This run uses the IHP SG13G2 PDK with a modified .lib file. The gates' delay, capacitance and power values were changed, so the results differ from those of the original IHP SG13G2. The other PDK files (.lef, .gds, wire RC) are unchanged.

===== src/rtl/trng_health_mon.sv =====
// Online health tests (repetition count + adaptive proportion) for a raw
// entropy byte stream, with start-up gating, sticky alarm and a one-entry output.
module trng_health_mon #(
   parameter int WIDTH           = 8,
   parameter int RCT_CUTOFF      = 4,
   parameter int APT_WINDOW      = 512,
   parameter int APT_CUTOFF      = 13,
   parameter int STARTUP_SAMPLES = 1024
) (
   input  logic             i_clk,
   input  logic             i_reset_n,
   input  logic [WIDTH-1:0] i_src_dat,
   input  logic             i_src_valid,
   output logic             o_src_read,
   output logic [WIDTH-1:0] o_dat,
   output logic             o_valid,
   input  logic             i_read,
   input  logic             i_clear_alarm,
   output logic             o_alarm,
   output logic             o_rct_fail,
   output logic             o_apt_fail,
   output logic [1:0]       o_state,
   output logic [7:0]       o_alarm_cnt
);

   localparam int RCW = $clog2(RCT_CUTOFF + 1);
   localparam int AIW = (APT_WINDOW > 1) ? $clog2(APT_WINDOW) : 1;
   localparam int ACW = $clog2(APT_CUTOFF + 1);
   localparam int SCW = $clog2(STARTUP_SAMPLES + 1);

   typedef enum logic [1:0] {
      ST_STARTUP = 2'd0,
      ST_RUN     = 2'd1,
      ST_ALARM   = 2'd2
   } state_t;

   state_t           state_q, state_d;
   logic [WIDTH-1:0] dat_q, dat_d;
   logic             valid_q, valid_d;
   logic             rct_have_q, rct_have_d;
   logic [WIDTH-1:0] last_q, last_d;
   logic [RCW-1:0]   rct_cnt_q, rct_cnt_d;
   logic [AIW-1:0]   apt_idx_q, apt_idx_d;
   logic [WIDTH-1:0] ref_q, ref_d;
   logic [ACW-1:0]   apt_cnt_q, apt_cnt_d;
   logic [SCW-1:0]   start_cnt_q, start_cnt_d;
   logic             rct_flag_q, rct_flag_d;
   logic             apt_flag_q, apt_flag_d;
   logic [7:0]       alarm_cnt_q, alarm_cnt_d;

   logic             accept;
   logic [RCW-1:0]   rct_cnt_nx;
   logic [ACW-1:0]   apt_cnt_nx;
   logic             rct_fail, apt_fail, fail;

   always_comb begin
      accept = i_src_valid && (state_q != ST_ALARM) && (!valid_q || i_read);

      // History is empty after reset/clear, so the first sample restarts the run
      if (rct_have_q && (i_src_dat == last_q)) begin
         rct_cnt_nx = (rct_cnt_q == RCW'(RCT_CUTOFF)) ? rct_cnt_q
                                                      : rct_cnt_q + RCW'(1);
      end else begin
         rct_cnt_nx = RCW'(1);
      end

      if (apt_idx_q == '0) begin
         apt_cnt_nx = ACW'(1);
      end else if (i_src_dat == ref_q) begin
         apt_cnt_nx = apt_cnt_q + ACW'(1);
      end else begin
         apt_cnt_nx = apt_cnt_q;
      end

      rct_fail = accept && (rct_cnt_nx == RCW'(RCT_CUTOFF));
      apt_fail = accept && (apt_cnt_nx == ACW'(APT_CUTOFF));
      fail     = rct_fail || apt_fail;
   end

   always_comb begin
      state_d     = state_q;
      dat_d       = dat_q;
      valid_d     = valid_q;
      rct_have_d  = rct_have_q;
      last_d      = last_q;
      rct_cnt_d   = rct_cnt_q;
      apt_idx_d   = apt_idx_q;
      ref_d       = ref_q;
      apt_cnt_d   = apt_cnt_q;
      start_cnt_d = start_cnt_q;
      rct_flag_d  = rct_flag_q;
      apt_flag_d  = apt_flag_q;
      alarm_cnt_d = alarm_cnt_q;

      if (valid_q && i_read) valid_d = 1'b0;

      if (accept) begin
         rct_have_d = 1'b1;
         last_d     = i_src_dat;
         rct_cnt_d  = rct_cnt_nx;
         apt_cnt_d  = apt_cnt_nx;
         if (apt_idx_q == '0) ref_d = i_src_dat;
         apt_idx_d  = (apt_idx_q == AIW'(APT_WINDOW - 1)) ? '0
                                                          : apt_idx_q + AIW'(1);
      end

      unique case (state_q)
         ST_STARTUP: begin
            if (accept && !fail) begin
               start_cnt_d = start_cnt_q + SCW'(1);
               if (start_cnt_d == SCW'(STARTUP_SAMPLES)) state_d = ST_RUN;
            end
         end
         ST_RUN: begin
            if (accept && !fail) begin
               dat_d   = i_src_dat;
               valid_d = 1'b1;
            end
         end
         ST_ALARM: begin
            valid_d = 1'b0;
            if (i_clear_alarm) begin
               state_d     = ST_STARTUP;
               start_cnt_d = '0;
               rct_have_d  = 1'b0;
               rct_cnt_d   = '0;
               apt_idx_d   = '0;
               apt_cnt_d   = '0;
               rct_flag_d  = 1'b0;
               apt_flag_d  = 1'b0;
            end
         end
         default: state_d = ST_STARTUP;
      endcase

      // A failing sample is dropped and the pipeline is flushed
      if (fail) begin
         state_d    = ST_ALARM;
         valid_d    = 1'b0;
         rct_flag_d = rct_flag_q || rct_fail;
         apt_flag_d = apt_flag_q || apt_fail;
         if (alarm_cnt_q != 8'hFF) alarm_cnt_d = alarm_cnt_q + 8'd1;
      end
   end

   always_ff @(posedge i_clk or negedge i_reset_n) begin
      if (!i_reset_n) begin
         state_q     <= ST_STARTUP;
         dat_q       <= '0;
         valid_q     <= 1'b0;
         rct_have_q  <= 1'b0;
         last_q      <= '0;
         rct_cnt_q   <= '0;
         apt_idx_q   <= '0;
         ref_q       <= '0;
         apt_cnt_q   <= '0;
         start_cnt_q <= '0;
         rct_flag_q  <= 1'b0;
         apt_flag_q  <= 1'b0;
         alarm_cnt_q <= '0;
      end else begin
         state_q     <= state_d;
         dat_q       <= dat_d;
         valid_q     <= valid_d;
         rct_have_q  <= rct_have_d;
         last_q      <= last_d;
         rct_cnt_q   <= rct_cnt_d;
         apt_idx_q   <= apt_idx_d;
         ref_q       <= ref_d;
         apt_cnt_q   <= apt_cnt_d;
         start_cnt_q <= start_cnt_d;
         rct_flag_q  <= rct_flag_d;
         apt_flag_q  <= apt_flag_d;
         alarm_cnt_q <= alarm_cnt_d;
      end
   end

   assign o_src_read  = accept;
   assign o_dat       = dat_q;
   assign o_valid     = valid_q;
   assign o_alarm     = (state_q == ST_ALARM);
   assign o_rct_fail  = rct_flag_q;
   assign o_apt_fail  = apt_flag_q;
   assign o_state     = state_q;
   assign o_alarm_cnt = alarm_cnt_q;

endmodule


===== config.mk =====
export PLATFORM = ihp-sg13g2
export DESIGN_NAME = trng_health_mon
export DESIGN_NICKNAME = d
export VERILOG_FILES = /design/src/rtl/trng_health_mon.sv
export SDC_FILE = /design/constraint.sdc
export NUM_CORES = 1
export LEC_CHECK = 0
export BUFFER_PORTS_ARGS = -buffer_cell sg13g2_buf_2
export CORE_ASPECT_RATIO = 0.9
export CORE_MARGIN = 22
export CORE_UTILIZATION = 53
export CTS_CLUSTER_SIZE = 5
export DETAILED_ROUTE_END_ITERATION = 8
export HOLD_SLACK_MARGIN = 0.02
export LIB_FILES = /design/modified/sg13g2_stdcell_typ_1p20V_25C.lib
export PLACE_DENSITY = 0.78
export SLEW_MARGIN = 0
export SYNTH_ARGS = -nofsm -noshare
export SYNTH_HDL_FRONTEND = slang
export SYNTH_SLANG_ARGS = --single-unit

===== constraint.sdc =====
create_clock -name i_clk -period 1.1 [get_ports i_clk]
set_input_delay 0.165 -clock i_clk [delete_from_list [all_inputs] [get_ports i_clk]]
set_output_delay 0.165 -clock i_clk [all_outputs]
set_load 0.01 [all_outputs]

===== ihp-sg13g2_excerpts/config.mk =====
# Some lines of ihp-sg13g2/config.mk
# A value set with ?= is a default, which the design's own settings replace.
export DONT_USE_CELLS += \
sg13g2_lgcp_1 \
sg13g2_sighold \
sg13g2_slgcp_1 \
sg13g2_dfrbp_2
export IO_PLACER_V ?= Metal2
export IO_PLACER_H ?= Metal3
export CORE_MARGIN ?= 17.5
export PLACE_DENSITY ?= 0.65
export MIN_ROUTING_LAYER    ?= Metal2
export MAX_ROUTING_LAYER    ?= Metal5

===== ihp-sg13g2_excerpts/tech.lef =====
# Some lines of ihp-sg13g2/lef/sg13g2_tech.lef
LAYER Metal1
  TYPE ROUTING ;
  DIRECTION HORIZONTAL ;
  PITCH 0.42 ;
  WIDTH 0.16 ;
END Metal1
LAYER Metal2
  TYPE ROUTING ;
  DIRECTION VERTICAL ;
  PITCH 0.48 ;
  WIDTH 0.20 ;
END Metal2
LAYER Metal3
  TYPE ROUTING ;
  DIRECTION HORIZONTAL ;
  PITCH 0.42 ;
  WIDTH 0.20 ;
END Metal3
LAYER Metal4
  TYPE ROUTING ;
  DIRECTION VERTICAL ;
  PITCH 0.48 ;
  WIDTH 0.20 ;
END Metal4
LAYER Metal5
  TYPE ROUTING ;
  DIRECTION HORIZONTAL ;
  PITCH 0.42 ;
  WIDTH 0.20 ;
END Metal5
# Some lines of ihp-sg13g2/lef/sg13g2_stdcell.lef
SITE CoreSite
  CLASS CORE ;
  SIZE 0.48 BY 3.78 ;
END CoreSite

===== ihp-sg13g2_excerpts/setRC.tcl =====
# Some lines of ihp-sg13g2/setRC.tcl
# kohm/um and pF/um, for estimates until the routed wires are extracted.
set_layer_rc -layer Metal2 -resistance 2.53519E-03 -capacitance 1.69121E-04
set_layer_rc -layer Metal3 -resistance 1.54329E-03 -capacitance 1.82832E-04
set_layer_rc -layer Metal4 -resistance 6.31424E-04 -capacitance 1.66454E-04
set_layer_rc -layer Metal5 -resistance 6.84051E-04 -capacitance 8.57431E-05
set_wire_rc -signal -resistance 2.07259E-03 -capacitance 1.73072E-04
set_wire_rc -clock -resistance 2.48603E-03 -capacitance 1.44812E-04

===== ihp-sg13g2_excerpts/modified/cells.lib =====
/* modified .lib: these are not the original PDK's values */
/* An excerpt, not the whole library; the values are the modified ones that the flow read. Cells:
   for some kinds of gate, the type with the most total area after synthesis. It also covers part of
   the worst setup path after synthesis. Some of that path's arcs have their delay table, with only
   the index points near the path's slews and loads. Of an arc's conditions, only those that set its
   delay on the path are kept. Further tables are examples, with their first few index points only.
   Other cells, attributes and tables are omitted. */
/* /design/modified/sg13g2_stdcell_typ_1p20V_25C.lib (modified) */
library (sg13g2_stdcell_typ_1p20V_25C) {
  delay_model : table_lookup;
  capacitive_load_unit (1,pf);
  leakage_power_unit : "1pW";
  time_unit : "1ns";
  voltage_unit : "1V";
  input_threshold_pct_fall : 50;
  input_threshold_pct_rise : 50;
  nom_voltage : 1.2;
  output_threshold_pct_fall : 50;
  output_threshold_pct_rise : 50;
  slew_lower_threshold_pct_fall : 20;
  slew_lower_threshold_pct_rise : 20;
  slew_upper_threshold_pct_fall : 80;
  slew_upper_threshold_pct_rise : 80;
  power_lut_template (POWER_7x7ds1) {
    variable_1 : input_transition_time;
    variable_2 : total_output_net_capacitance;
  }
  lu_table_template (TIMING_DELAY_7x7ds1) {
    variable_1 : input_net_transition;
    variable_2 : total_output_net_capacitance;
  }
  power_lut_template (passive_POWER_7x1ds1) {
    variable_1 : input_transition_time;
  }
  cell (sg13g2_a21oi_1) {
    area : 9.072;
    cell_leakage_power : 91.5816;
    pin (Y) {
      direction : "output";
      function : "!((A1*A2)+B1)";
      timing () {
        related_pin : "A1";
        timing_sense : negative_unate;
        timing_type : combinational;
        cell_rise (TIMING_DELAY_7x7ds1) {
          index_1 ("0.0186, 0.0966, 0.174");
          index_2 ("0.001, 0.0234, 0.039");
          values ( \
            "0.0436265, 0.166194, 0.249924", \
            "0.0675625, 0.196381, 0.280506", \
            "0.080665, 0.22176, 0.306956" \
          );
        }
      }
    }
    pin (A1) {
      direction : "input";
      capacitance : 0.0029235;
    }
    pin (A2) {
      direction : "input";
      capacitance : 0.00295801;
    }
    pin (B1) {
      direction : "input";
      capacitance : 0.00279194;
    }
  }
  cell (sg13g2_and2_1) {
    area : 9.072;
    cell_leakage_power : 74.3094;
    pin (X) {
      direction : "output";
      function : "(A*B)";
      timing () {
        related_pin : "B";
        timing_sense : positive_unate;
        timing_type : combinational;
        cell_rise (TIMING_DELAY_7x7ds1) {
          index_1 ("0.0186, 0.0966");
          index_2 ("0.001, 0.0234, 0.039");
          values ( \
            "0.0481878, 0.0950008, 0.124642", \
            "0.0692118, 0.116562, 0.146241" \
          );
        }
      }
    }
    pin (A) {
      direction : "input";
      capacitance : 0.00335618;
    }
    pin (B) {
      direction : "input";
      capacitance : 0.00334768;
    }
  }
  cell (sg13g2_buf_4) {
    area : 14.5152;
    cell_leakage_power : 172.051;
    pin (X) {
      direction : "output";
      function : "A";
    }
    pin (A) {
      direction : "input";
      capacitance : 0.00440556;
    }
  }
  cell (sg13g2_buf_8) {
    area : 23.5872;
    pin (X) {
      direction : "output";
      function : "A";
      timing () {
        related_pin : "A";
        timing_sense : positive_unate;
        timing_type : combinational;
        cell_rise (TIMING_DELAY_7x7ds1) {
          index_1 ("0.0186, 0.0966, 0.174");
          index_2 ("0.001, 0.1872");
          values ( \
            "0.0368745, 0.0849493", \
            "0.0618278, 0.110679", \
            "0.0780622, 0.128209" \
          );
        }
      }
    }
    pin (A) {
      direction : "input";
      capacitance : 0.0101933;
    }
  }
  cell (sg13g2_dfrbpq_1) {
    area : 48.9888;
    cell_leakage_power : 474.78;
    pin (Q) {
      direction : "output";
      function : "IQ";
      timing () {
        related_pin : "CLK";
        timing_sense : non_unate;
        timing_type : rising_edge;
        cell_fall (TIMING_DELAY_7x7ds1) {
          index_1 ("0.0186, 0.0966, 0.174");
          index_2 ("0.001, 0.0234");
          values ( \
            "0.117257, 0.15893", \
            "0.145839, 0.187608", \
            "0.165055, 0.206801" \
          );
        }
      }
    }
    pin (CLK) {
      direction : "input";
      capacitance : 0.00382216;
      internal_power () {
        rise_power (passive_POWER_7x1ds1) {
          index_1 ("0.0186, 0.0966");
          values ( \
            "0.00740136, 0.00714254" \
          );
        }
      }
    }
    pin (D) {
      direction : "input";
      capacitance : 0.00195908;
    }
    pin (RESET_B) {
      direction : "input";
      capacitance : 0.00701959;
    }
    ff (IQ,IQN) {
      clear : "RESET_B'";
      clocked_on : "CLK";
      next_state : "D";
    }
  }
  cell (sg13g2_inv_1) {
    area : 5.4432;
    cell_leakage_power : 45.9923;
    pin (Y) {
      direction : "output";
      function : "!(A)";
      timing () {
        related_pin : "A";
        timing_sense : negative_unate;
        timing_type : combinational;
        cell_rise (TIMING_DELAY_7x7ds1) {
          index_1 ("0.0186, 0.0966");
          index_2 ("0.001, 0.0234, 0.039");
          values ( \
            "0.0162461, 0.0670686, 0.101228", \
            "0.0314684, 0.100629, 0.13615" \
          );
        }
      }
    }
    pin (A) {
      direction : "input";
      capacitance : 0.00352696;
    }
  }
  cell (sg13g2_mux2_1) {
    area : 18.144;
    cell_leakage_power : 206.925;
    pin (X) {
      direction : "output";
      function : "(!S*A0)+(S*A1)";
      timing () {
        related_pin : "S";
        timing_sense : negative_unate;
        timing_type : combinational;
        when : "(A0 * !A1)";
        cell_fall (TIMING_DELAY_7x7ds1) {
          index_1 ("0.0186, 0.0966");
          index_2 ("0.001, 0.0234, 0.039");
          values ( \
            "0.0928667, 0.137138, 0.161343", \
            "0.115235, 0.159458, 0.183745" \
          );
        }
      }
      internal_power () {
        related_pin : "S";
        rise_power (POWER_7x7ds1) {
          index_1 ("0.0186, 0.0966");
          index_2 ("0.001, 0.0234");
          values ( \
            "0.0114367, 0.0119163", \
            "0.0113216, 0.0117769" \
          );
        }
      }
    }
    pin (A0) {
      direction : "input";
      capacitance : 0.00375374;
    }
    pin (A1) {
      direction : "input";
      capacitance : 0.00389422;
    }
    pin (S) {
      direction : "input";
      capacitance : 0.00681792;
    }
  }
  cell (sg13g2_nand3_1) {
    area : 9.072;
    cell_leakage_power : 88.0566;
    pin (Y) {
      direction : "output";
      function : "!(A*B*C)";
    }
    pin (A) {
      direction : "input";
      capacitance : 0.00411807;
    }
    pin (B) {
      direction : "input";
      capacitance : 0.00430357;
    }
    pin (C) {
      direction : "input";
      capacitance : 0.00426021;
    }
  }
  cell (sg13g2_nand4_1) {
    area : 10.8864;
    pin (Y) {
      direction : "output";
      function : "!(A*B*C*D)";
      timing () {
        related_pin : "C";
        timing_sense : negative_unate;
        timing_type : combinational;
        cell_rise (TIMING_DELAY_7x7ds1) {
          index_1 ("0.0186, 0.0966, 0.174, 0.3294");
          index_2 ("0.001, 0.0234, 0.039");
          values ( \
            "0.0207183, 0.0606816, 0.0876996", \
            "0.0401078, 0.087787, 0.115353", \
            "0.0513423, 0.109969, 0.140142", \
            "0.066345, 0.145172, 0.182304" \
          );
        }
      }
    }
    pin (A) {
      direction : "input";
      capacitance : 0.00410557;
    }
    pin (B) {
      direction : "input";
      capacitance : 0.00430479;
    }
    pin (C) {
      direction : "input";
      capacitance : 0.00433157;
    }
    pin (D) {
      direction : "input";
      capacitance : 0.00428906;
    }
  }
  cell (sg13g2_nor2_1) {
    area : 7.2576;
    cell_leakage_power : 52.2418;
    pin (Y) {
      direction : "output";
      function : "!(A+B)";
    }
    pin (A) {
      direction : "input";
      capacitance : 0.003588;
    }
    pin (B) {
      direction : "input";
      capacitance : 0.00344449;
    }
  }
  cell (sg13g2_nor4_2) {
    area : 21.7728;
    pin (Y) {
      direction : "output";
      function : "!(A+B+C+D)";
      timing () {
        related_pin : "A";
        timing_sense : negative_unate;
        timing_type : combinational;
        cell_rise (TIMING_DELAY_7x7ds1) {
          index_1 ("0.0186, 0.0966, 0.174");
          index_2 ("0.001, 0.0468, 0.078");
          values ( \
            "0.0800669, 0.278002, 0.410756", \
            "0.0983952, 0.296726, 0.429957", \
            "0.110386, 0.310791, 0.444172" \
          );
        }
      }
    }
    pin (A) {
      direction : "input";
      capacitance : 0.00679548;
    }
    pin (B) {
      direction : "input";
      capacitance : 0.00674625;
    }
    pin (C) {
      direction : "input";
      capacitance : 0.00669303;
    }
    pin (D) {
      direction : "input";
      capacitance : 0.00653008;
    }
  }
  cell (sg13g2_o21ai_1) {
    area : 9.072;
    cell_leakage_power : 75.984;
    pin (Y) {
      direction : "output";
      function : "!((A1+A2)*B1)";
      timing () {
        related_pin : "A1";
        timing_sense : negative_unate;
        timing_type : combinational;
        cell_rise (TIMING_DELAY_7x7ds1) {
          index_1 ("0.0186, 0.0966, 0.174");
          index_2 ("0.001, 0.0234, 0.039");
          values ( \
            "0.0334207, 0.111813, 0.165492", \
            "0.0476741, 0.128016, 0.181836", \
            "0.056942, 0.141882, 0.1959" \
          );
        }
      }
    }
    pin (A1) {
      direction : "input";
      capacitance : 0.00428187;
    }
    pin (A2) {
      direction : "input";
      capacitance : 0.00424256;
    }
    pin (B1) {
      direction : "input";
      capacitance : 0.00407623;
    }
  }
  cell (sg13g2_or2_1) {
    area : 9.072;
    cell_leakage_power : 62.0433;
    pin (X) {
      direction : "output";
      function : "(A+B)";
      timing () {
        related_pin : "A";
        timing_sense : positive_unate;
        timing_type : combinational;
        cell_rise (TIMING_DELAY_7x7ds1) {
          index_1 ("0.0186, 0.0966");
          index_2 ("0.001, 0.0234");
          values ( \
            "0.045657, 0.0990962", \
            "0.0757596, 0.129623" \
          );
        }
      }
    }
    pin (A) {
      direction : "input";
      capacitance : 0.00367844;
    }
    pin (B) {
      direction : "input";
      capacitance : 0.00342271;
    }
  }
  cell (sg13g2_xnor2_1) {
    area : 14.5152;
    cell_leakage_power : 99.3312;
    pin (Y) {
      direction : "output";
      function : "!(A^B)";
      timing () {
        related_pin : "A";
        timing_sense : non_unate;
        timing_type : combinational;
        cell_rise (TIMING_DELAY_7x7ds1) {
          index_1 ("0.0186, 0.0966");
          index_2 ("0.001, 0.0234, 0.039");
          values ( \
            "0.0304618, 0.104392, 0.154754", \
            "0.0458852, 0.122406, 0.172972" \
          );
        }
      }
      internal_power () {
        related_pin : "B";
        rise_power (POWER_7x7ds1) {
          index_1 ("0.0186, 0.0966, 0.174");
          index_2 ("0.001, 0.0234");
          values ( \
            "0.00827285, 0.00823846", \
            "0.00792217, 0.00808612", \
            "0.00792797, 0.00810062" \
          );
        }
      }
    }
    pin (A) {
      direction : "input";
      capacitance : 0.00601532;
    }
    pin (B) {
      direction : "input";
      capacitance : 0.00544449;
    }
  }
}

(results with the modified .lib)
# ---- Word-level counts from Yosys, hierarchy flattened
# Cells that the tools add are included.
dict set report totals {
  output_inout_bits 23
  register_bits 65
}
dict set report op_classes {
  mux 33
  add_sub_neg 5
  eq_ne 17
  reduce_logical 24
}
# cell count
set op_table {}
lappend op_table {{$mux W9} 4}
lappend op_table {{$mux W11} 2}
lappend op_table {{$pmux W11 S2} 1}
lappend op_table {{$mux W4} 5}
lappend op_table {{$eq A8 B8 Y1} 2}
lappend op_table {{$mux W3} 5}
lappend op_table {{$add A11 B1 Y11 const B} 1}
lappend op_table {{$eq A11 B11 Y1 const B} 1}
lappend op_table {{$mux W1} 10}
lappend op_table {{$add A9 B1 Y9 const B} 1}
lappend op_table {{$eq A9 B9 Y1 const B} 1}
lappend op_table {{$logic_not A9 Y1} 1}
lappend op_table {{$add A8 B1 Y8 const B} 1}
lappend op_table {{$mux W2} 4}
lappend op_table {{$ne A2 B2 Y1 const B} 4}
lappend op_table {{$ne A8 B8 Y1 const B} 1}
lappend op_table {{$reduce_and A2 Y1} 4}
lappend op_table {{$logic_and A1 B1 Y1} 7}
lappend op_table {{$eq A3 B3 Y1 const B} 2}
lappend op_table {{$ne A3 B3 Y1 const B} 2}
lappend op_table {{$pmux W2 S3} 1}
lappend op_table {{$reduce_bool A2 Y1} 3}
lappend op_table {{$add A4 B1 Y4 const B} 1}
lappend op_table {{$eq A4 B4 Y1 const B} 1}
lappend op_table {{other kinds (10)} 14}

# ---- Longest topological paths before layout
dict set report depth {
  word_depth 11
  ltp_mapped 11
}

# ---- Least setup slack after synthesis
# No wires, ideal clock.
dict set report synth_path {
  kind {register -> register}
  startpoint {reg apt_idx_q[3]}
  endpoint {reg dat_q[0] (netlist: o_dat[0])}
  path_buffers 2
  period_less_slack_ns 0.990
  path_stages_with_launch 10
  path_slack_ns 0.110
  arrival_ns 0.900
  path_cell_list {dfrbpq_1 -> nor4_2 -> nand3_1 -> nand4_1 -> mux2_2 -> and2_1 -> buf_8 -> and3_1 -> buf_8 -> mux2_1}
}
dict set report synth_between {
  elab_chain_cells 8
}
# item line_no
set synth_lines {}
lappend synth_lines {{start, declared} 43} ;# logic [AIW-1:0] apt_idx_q, apt_idx_d;
lappend synth_lines {{start signal, assigned} 168} ;# apt_idx_q <= apt_idx_d;
lappend synth_lines {{$logic_not A9 Y1} 67} ;# if (apt_idx_q == '0) begin
lappend synth_lines {{$mux W4} 67}
lappend synth_lines {{$eq A4 B4 Y1} 76} ;# apt_fail = accept && (apt_cnt_nx == ACW'(APT_CUTOFF));
lappend synth_lines {{$logic_and A1 B1 Y1} 76}
lappend synth_lines {{$logic_or A1 B1 Y1} 77} ;# fail = rct_fail || apt_fail;
lappend synth_lines {{$logic_not A1 Y1} 115} ;# if (accept && !fail) begin
lappend synth_lines {{$logic_and A1 B1 Y1} 115}
lappend synth_lines {{$reduce_and A2 Y1 (no line)} --}
lappend synth_lines {{end signal, assigned} 163} ;# dat_q <= dat_d;
lappend synth_lines {{end, declared} 38} ;# logic [WIDTH-1:0] dat_q, dat_d;
# Every way passes these cells.
# A chain may end at the register's enable or synchronous reset.

# ---- Worst setup path in the final report
dict set report layout_path {
  startpoint {reg valid_q (netlist: o_valid)}
  endpoint {reg alarm_cnt_q[4] (netlist: o_alarm_cnt[4])}
}
dict set report layout_between {
  elab_chain_cells 6
  word_cells_on_any_way 7
  cone_classes {reduce/logical (7)}
}
# item line_no
set layout_lines {}
lappend layout_lines {{start, declared} 39} ;# logic valid_q, valid_d;
lappend layout_lines {{start signal, assigned} 164} ;# valid_q <= valid_d;
lappend layout_lines {{$logic_not A1 Y1 (*)} 57} ;# accept = i_src_valid && (state_q != ST_ALARM) && (!valid_q || i_read);
lappend layout_lines {{$logic_or A1 B1 Y1 (*)} 57}
lappend layout_lines {{$logic_and A1 B1 Y1 (*)} 57}
lappend layout_lines {{$logic_and A1 B1 Y1 (on tied branches)} {75, 76}}
lappend layout_lines {{$logic_or A1 B1 Y1 (*)} 77}
lappend layout_lines {{$reduce_and A2 Y1 (no line) (*)} --}
lappend layout_lines {{end signal, assigned} 174} ;# alarm_cnt_q <= alarm_cnt_d;
lappend layout_lines {{end, declared} 49} ;# logic [7:0] alarm_cnt_q, alarm_cnt_d;
# Every way passes the cells marked *; elsewhere a longest branch is shown, timed or not.

# ---- Cells and area after synthesis, for the excerpt's cell types
# lib_cell count total_area_um2
set synth_cell_usage {}
lappend synth_cell_usage {dfrbpq_1 65 3184.3}
lappend synth_cell_usage {mux2_1 27 489.9}
lappend synth_cell_usage {xnor2_1 19 275.8}
lappend synth_cell_usage {o21ai_1 21 190.5}
lappend synth_cell_usage {nand3_1 17 154.2}
lappend synth_cell_usage {nor2_1 21 152.4}
lappend synth_cell_usage {a21oi_1 16 145.2}
lappend synth_cell_usage {nand4_1 11 119.8}
lappend synth_cell_usage {inv_1 20 108.9}
lappend synth_cell_usage {and2_1 7 63.5}
lappend synth_cell_usage {buf_4 4 58.1}
lappend synth_cell_usage {buf_8 2 47.2}
lappend synth_cell_usage {nor4_2 2 43.5}
lappend synth_cell_usage {or2_1 3 27.2}
lappend synth_cell_usage {{other types (22)} 73 790.8}
lappend synth_cell_usage {{all cells} 308 5851.2}

# ---- Worst setup path after synthesis, arc by arc
# No wires, ideal clock.
dict set report synth_path_start {
  kind {register -> register}
  launch_clk_at_ns 0.0000
}
# lib_cell pins edge_in_out input_transition_ns load_cap_pF cell_delay_ns
set synth_arcs {}
lappend synth_arcs {dfrbpq_1 {CLK -> Q} {rise -> fall} 0.0000 0.0204 0.1464}
lappend synth_arcs {nor4_2 {A -> Y} {fall -> rise} 0.0532 0.0044 0.1031}
lappend synth_arcs {nand3_1 {B -> Y} {rise -> fall} 0.0743 0.0267 0.1446}
lappend synth_arcs {nand4_1 {C -> Y} {fall -> rise} 0.1477 0.0038 0.0544}
lappend synth_arcs {mux2_2 {A0 -> X} {rise -> rise} 0.0385 0.0161 0.0840}
lappend synth_arcs {and2_1 {B -> X} {rise -> rise} 0.0361 0.0104 0.0725}
lappend synth_arcs {buf_8 {A -> X} {rise -> rise} 0.0377 0.0262 0.0495}
lappend synth_arcs {and3_1 {B -> X} {rise -> rise} 0.0181 0.0104 0.0887}
lappend synth_arcs {buf_8 {A -> X} {rise -> rise} 0.0414 0.0577 0.0589}
lappend synth_arcs {mux2_1 {S -> X} {rise -> fall} 0.0281 0.0020 0.0975}
dict set report synth_capture {
  arrival_ns 0.8996
  required_ns 1.0100
  path_slack_ns 0.1104
}

(results with the modified .lib)
==> results.py <==
metrics = {
    "power": {
        "comb_power_share": 0.132,
        "power.switching_uw": 1497,
        "power.leakage_uw": 0.1834,
        "p_clk_frac": 0.406,
        "internal-power_uw": 4428,
        "p_per_area_mw_per_mm2": 843.4,
        "seqPwrFrac": 0.462,
        "sw_frac_of_total": 0.2527,
        "p_total_uw": 5925,
        "peakVddDrop_mv": 5.219,
    },
    "timing": {
        "period_needed_ns": 1.033,
        "setup_viol": 0,
        "slew_viol_final": 0,
        "tns_ns": 0,
        "slew_headroom": 0.9127,
        "fmax_ghz": 0.9681,
        "fin_skew_ns": 0.005723,
        "hold_viol": 0,
        "drv_fanout": 1,
        "finalCritPeriodShare": 0.9391,
        "tightest_slew_ns": 0.2188,
    },
    "routing": {
        "firstDrtPassIters": 5,
        "dr.first_iter.drc_count": 145,
        "wl_per_cell_um": 24.98,
        "num_vias": 2529,
        "routed_wl_um": 10270,
        "drc": 0,
        "detail_route.vias_per_cell": 6.153,
        "final_antenna_net_count": 0,
    },
    "clock_network": {
        "cts_resized": 0,
        "clk_latency_ns": 0.23,
        "cts_buffers": 17,
        "clock_path_buffers": 2,
        "tritoncts": "done",
        "htree_levels": 4,
        "clkTransAtPathRegs_ns": 0.02,
        "clkSinkCount": 65,
        "cts_root_buf": "buf_4",
    },
    "synthesis": {
        "yosys_warnings": 1,
        "synth.avg_cell_area_um2": 19.00,
        "ys_types": 36,
        "synth.net_count": 321,
        "synth_top_cell_area_share": 0.5442,
        "synth.area.top_cells": "dfrbpq_1, mux2_1, xnor2_1, o21ai_1, nand3_1",
        "yosysTopAreaCell": "dfrbpq_1",
        "ys_ff_latch": 65,
        "synthCells": 308,
        "yosysMostFrequentCell": "dfrbpq_1",
        "seq_area_frac_synth": 0.5442,
        "ys_top_cells_by_count": "dfrbpq_1, mux2_1, nor2_1, o21ai_1, inv_1",
        "ys.flop_type": "dfrbpq_1",
        "syn_area_mm2": 0.005851,
    },
    "global_route": {
        "track_usage": 0.06731,
        "overflow": 0,
        "first_global_vias": 2591,
        "grt_start_max_net_pins": 17,
        "antenna_found_initial": 0,
        "grt_pass1_wl_um": 16390,
    },
    "placement": {
        "place_hpwl_um": 7750,
        "gp_congestion": 0.4843,
        "io_buffer_count": 35,
        "placed_cell_area_mm2": 0.006372,
    },
    "floorplan": {
        "placementRows": 26,
        "io_pins": 36,
        "dieArea_mm2": 0.02224,
        "nWellTaps": 0,
        "initial_utilization": 0.5393,
        "die_width_um": 154.8,
        "die_h_um": 143.7,
        "core_area_mm2": 0.01085,
    },
    "final_layout": {
        "nets": 411,
        "drive_gt1_frac": 0.2117,
        "nFillCells": 513,
        "fin_area_mm2": 0.007025,
        "syn_to_final_growth_pct": 20.06,
        "n_antenna_cell": 0,
    },
    "setup_path": {
        "r2r_setup_slack_ns": 0.07,
        "reg2reg_from": "o_valid$_DFF_PN0_",
        "required_ns": 1.24,
        "critPathLaunchType": "flip-flop",
        "path_class": "flip-flop to flip-flop",
        "crit_fanout": 6,
        "r2r_end": "o_alarm_cnt[4]$_DFFE_PN0P_",
        "worstPathArrival_ns": 1.17,
        "ff2ff_path_depth": 10,
        "critPathCaptureType": "flip-flop",
    },
    "job": {
        "cap_violations": 0,
    },
    "worst_hold_path": {
        "hold_path.class": "input pin to async pin",
    },
    "status": {
        "violations": "fanout limit",
        "status": "finished with violations",
    },
}
layout make-up:
type	instances	area, um2	share of cell area
multi-input cells	212	2417	0.3440
repair buffers	81	698.5	0.09943
flip-flops and latches	65	3184	0.4533
inverters	21	116.1	0.01653
clock buffers	32	609.6	0.08678
sequential cells by signal, indices dropped and copies added, names as in the netlist:
register     cells
o_apt_fail       1
rct_have_q       1
ref_q            8
rct_cnt_q        3
o_alarm_cnt      8
apt_cnt_q        4
last_q           8
o_state          2
o_dat            8
start_cnt_q     11
apt_idx_q        9
o_rct_fail       1
o_valid          1
placed cells by master (no fill, tap or decap), types with 5 or more instances in the layout:
cell       n
buf_2     39
mux2_1    27
nand2_1   16
xnor2_1   19
nand4_1   11
a21oi_1   16
dfrbpq_1  65
nand3_1   17
nor2_1    21
xor2_1     5
inv_1     20
and2_1     7
buf_4     17
buf_1     39
buf_8     18
a22oi_1    7
nor3_1     6
o21ai_1   21
worst max path at each step:
stage	start	depth (start not counted)	to	slack, ns
detailed placement	i_src_dat[5]	9	o_alarm_cnt[6]$_DFFE_PN0P_	-0.008
global placement	i_src_dat[2]	8	o_alarm_cnt[2]$_DFFE_PN0P_	0.02
global route	o_valid$_DFF_PN0_	9	o_alarm_cnt[6]$_DFFE_PN0P_	-0.005
finish	o_valid$_DFF_PN0_	10	o_alarm_cnt[4]$_DFFE_PN0P_	0.07
CTS	o_valid$_DFF_PN0_	8	o_alarm_cnt[2]$_DFFE_PN0P_	0.06
floorplan	apt_idx_q[3]$_DFF_PN0_	9	o_dat[0]$_DFFE_PN0P_	0.11
power groups by stage:
stage | clock, uW | combinational, uW | sequential, uW
floorplan | 0 | 573 | 2690
global placement | 0 | 745 | 2740
detailed placement | 0 | 770 | 2750
CTS | 2440 | 778 | 2740
global route | 2540 | 860 | 2780
finish | 2400 | 781 | 2740
critical path, cell delays in order, from the launching register on:
cell	delay (ns)
dfrbpq_1	0.13
nor2b_2	0.06
nand3b_1	0.13
buf_1	0.08
a21oi_2	0.09
nand2_1	0.06
buf_1	0.06
a21oi_2	0.14
buf_1	0.07
nand2_1	0.04
mux2_1	0.07
routing by layer:
metal | global-route usage | routed length [um] | vias to the layer above | share of wire
Metal2 | 0.1797 | 5798 | 1160 | 0.56
Metal1 | - | - | 1329 | -
Metal5 | 0 | 0 | - | 0
Metal4 | 0 | 169 | 0 | 0.016
Metal3 | 0.1005 | 4298 | 40 | 0.42
through the flow:
step	hold slack [ns]	std cells	worst slack, ns	utilization
floorplan	0.1963	308	0.1104	-
global placement	0.2096	373	0.02138	0.5873
detailed placement	0.2102	373	-0.008069	0.5873
CTS	0.04650	405	0.06440	0.6435
global route	0.03965	411	-0.005411	0.6475
finish	0.05561	411	0.06701	0.6475
logic make-up (layout without fill, tap and decap cells):
logic type	Yosys count	after routing	share of synthesized area
mux	28	28	0.08714
flops	65	65	0.5442
xor+xnor	24	24	0.05954
compound gates	53	53	0.09174
simple gates	107	107	0.1746
buf+inv	31	134	0.04279
what timing repair did:
item,4_1_cts,5_1_grt
hold buffers,0,0
setup buffers,0,6
endpoints found under the setup margin,0,3
No activity file was read; power rests on OpenSTA's default activity.
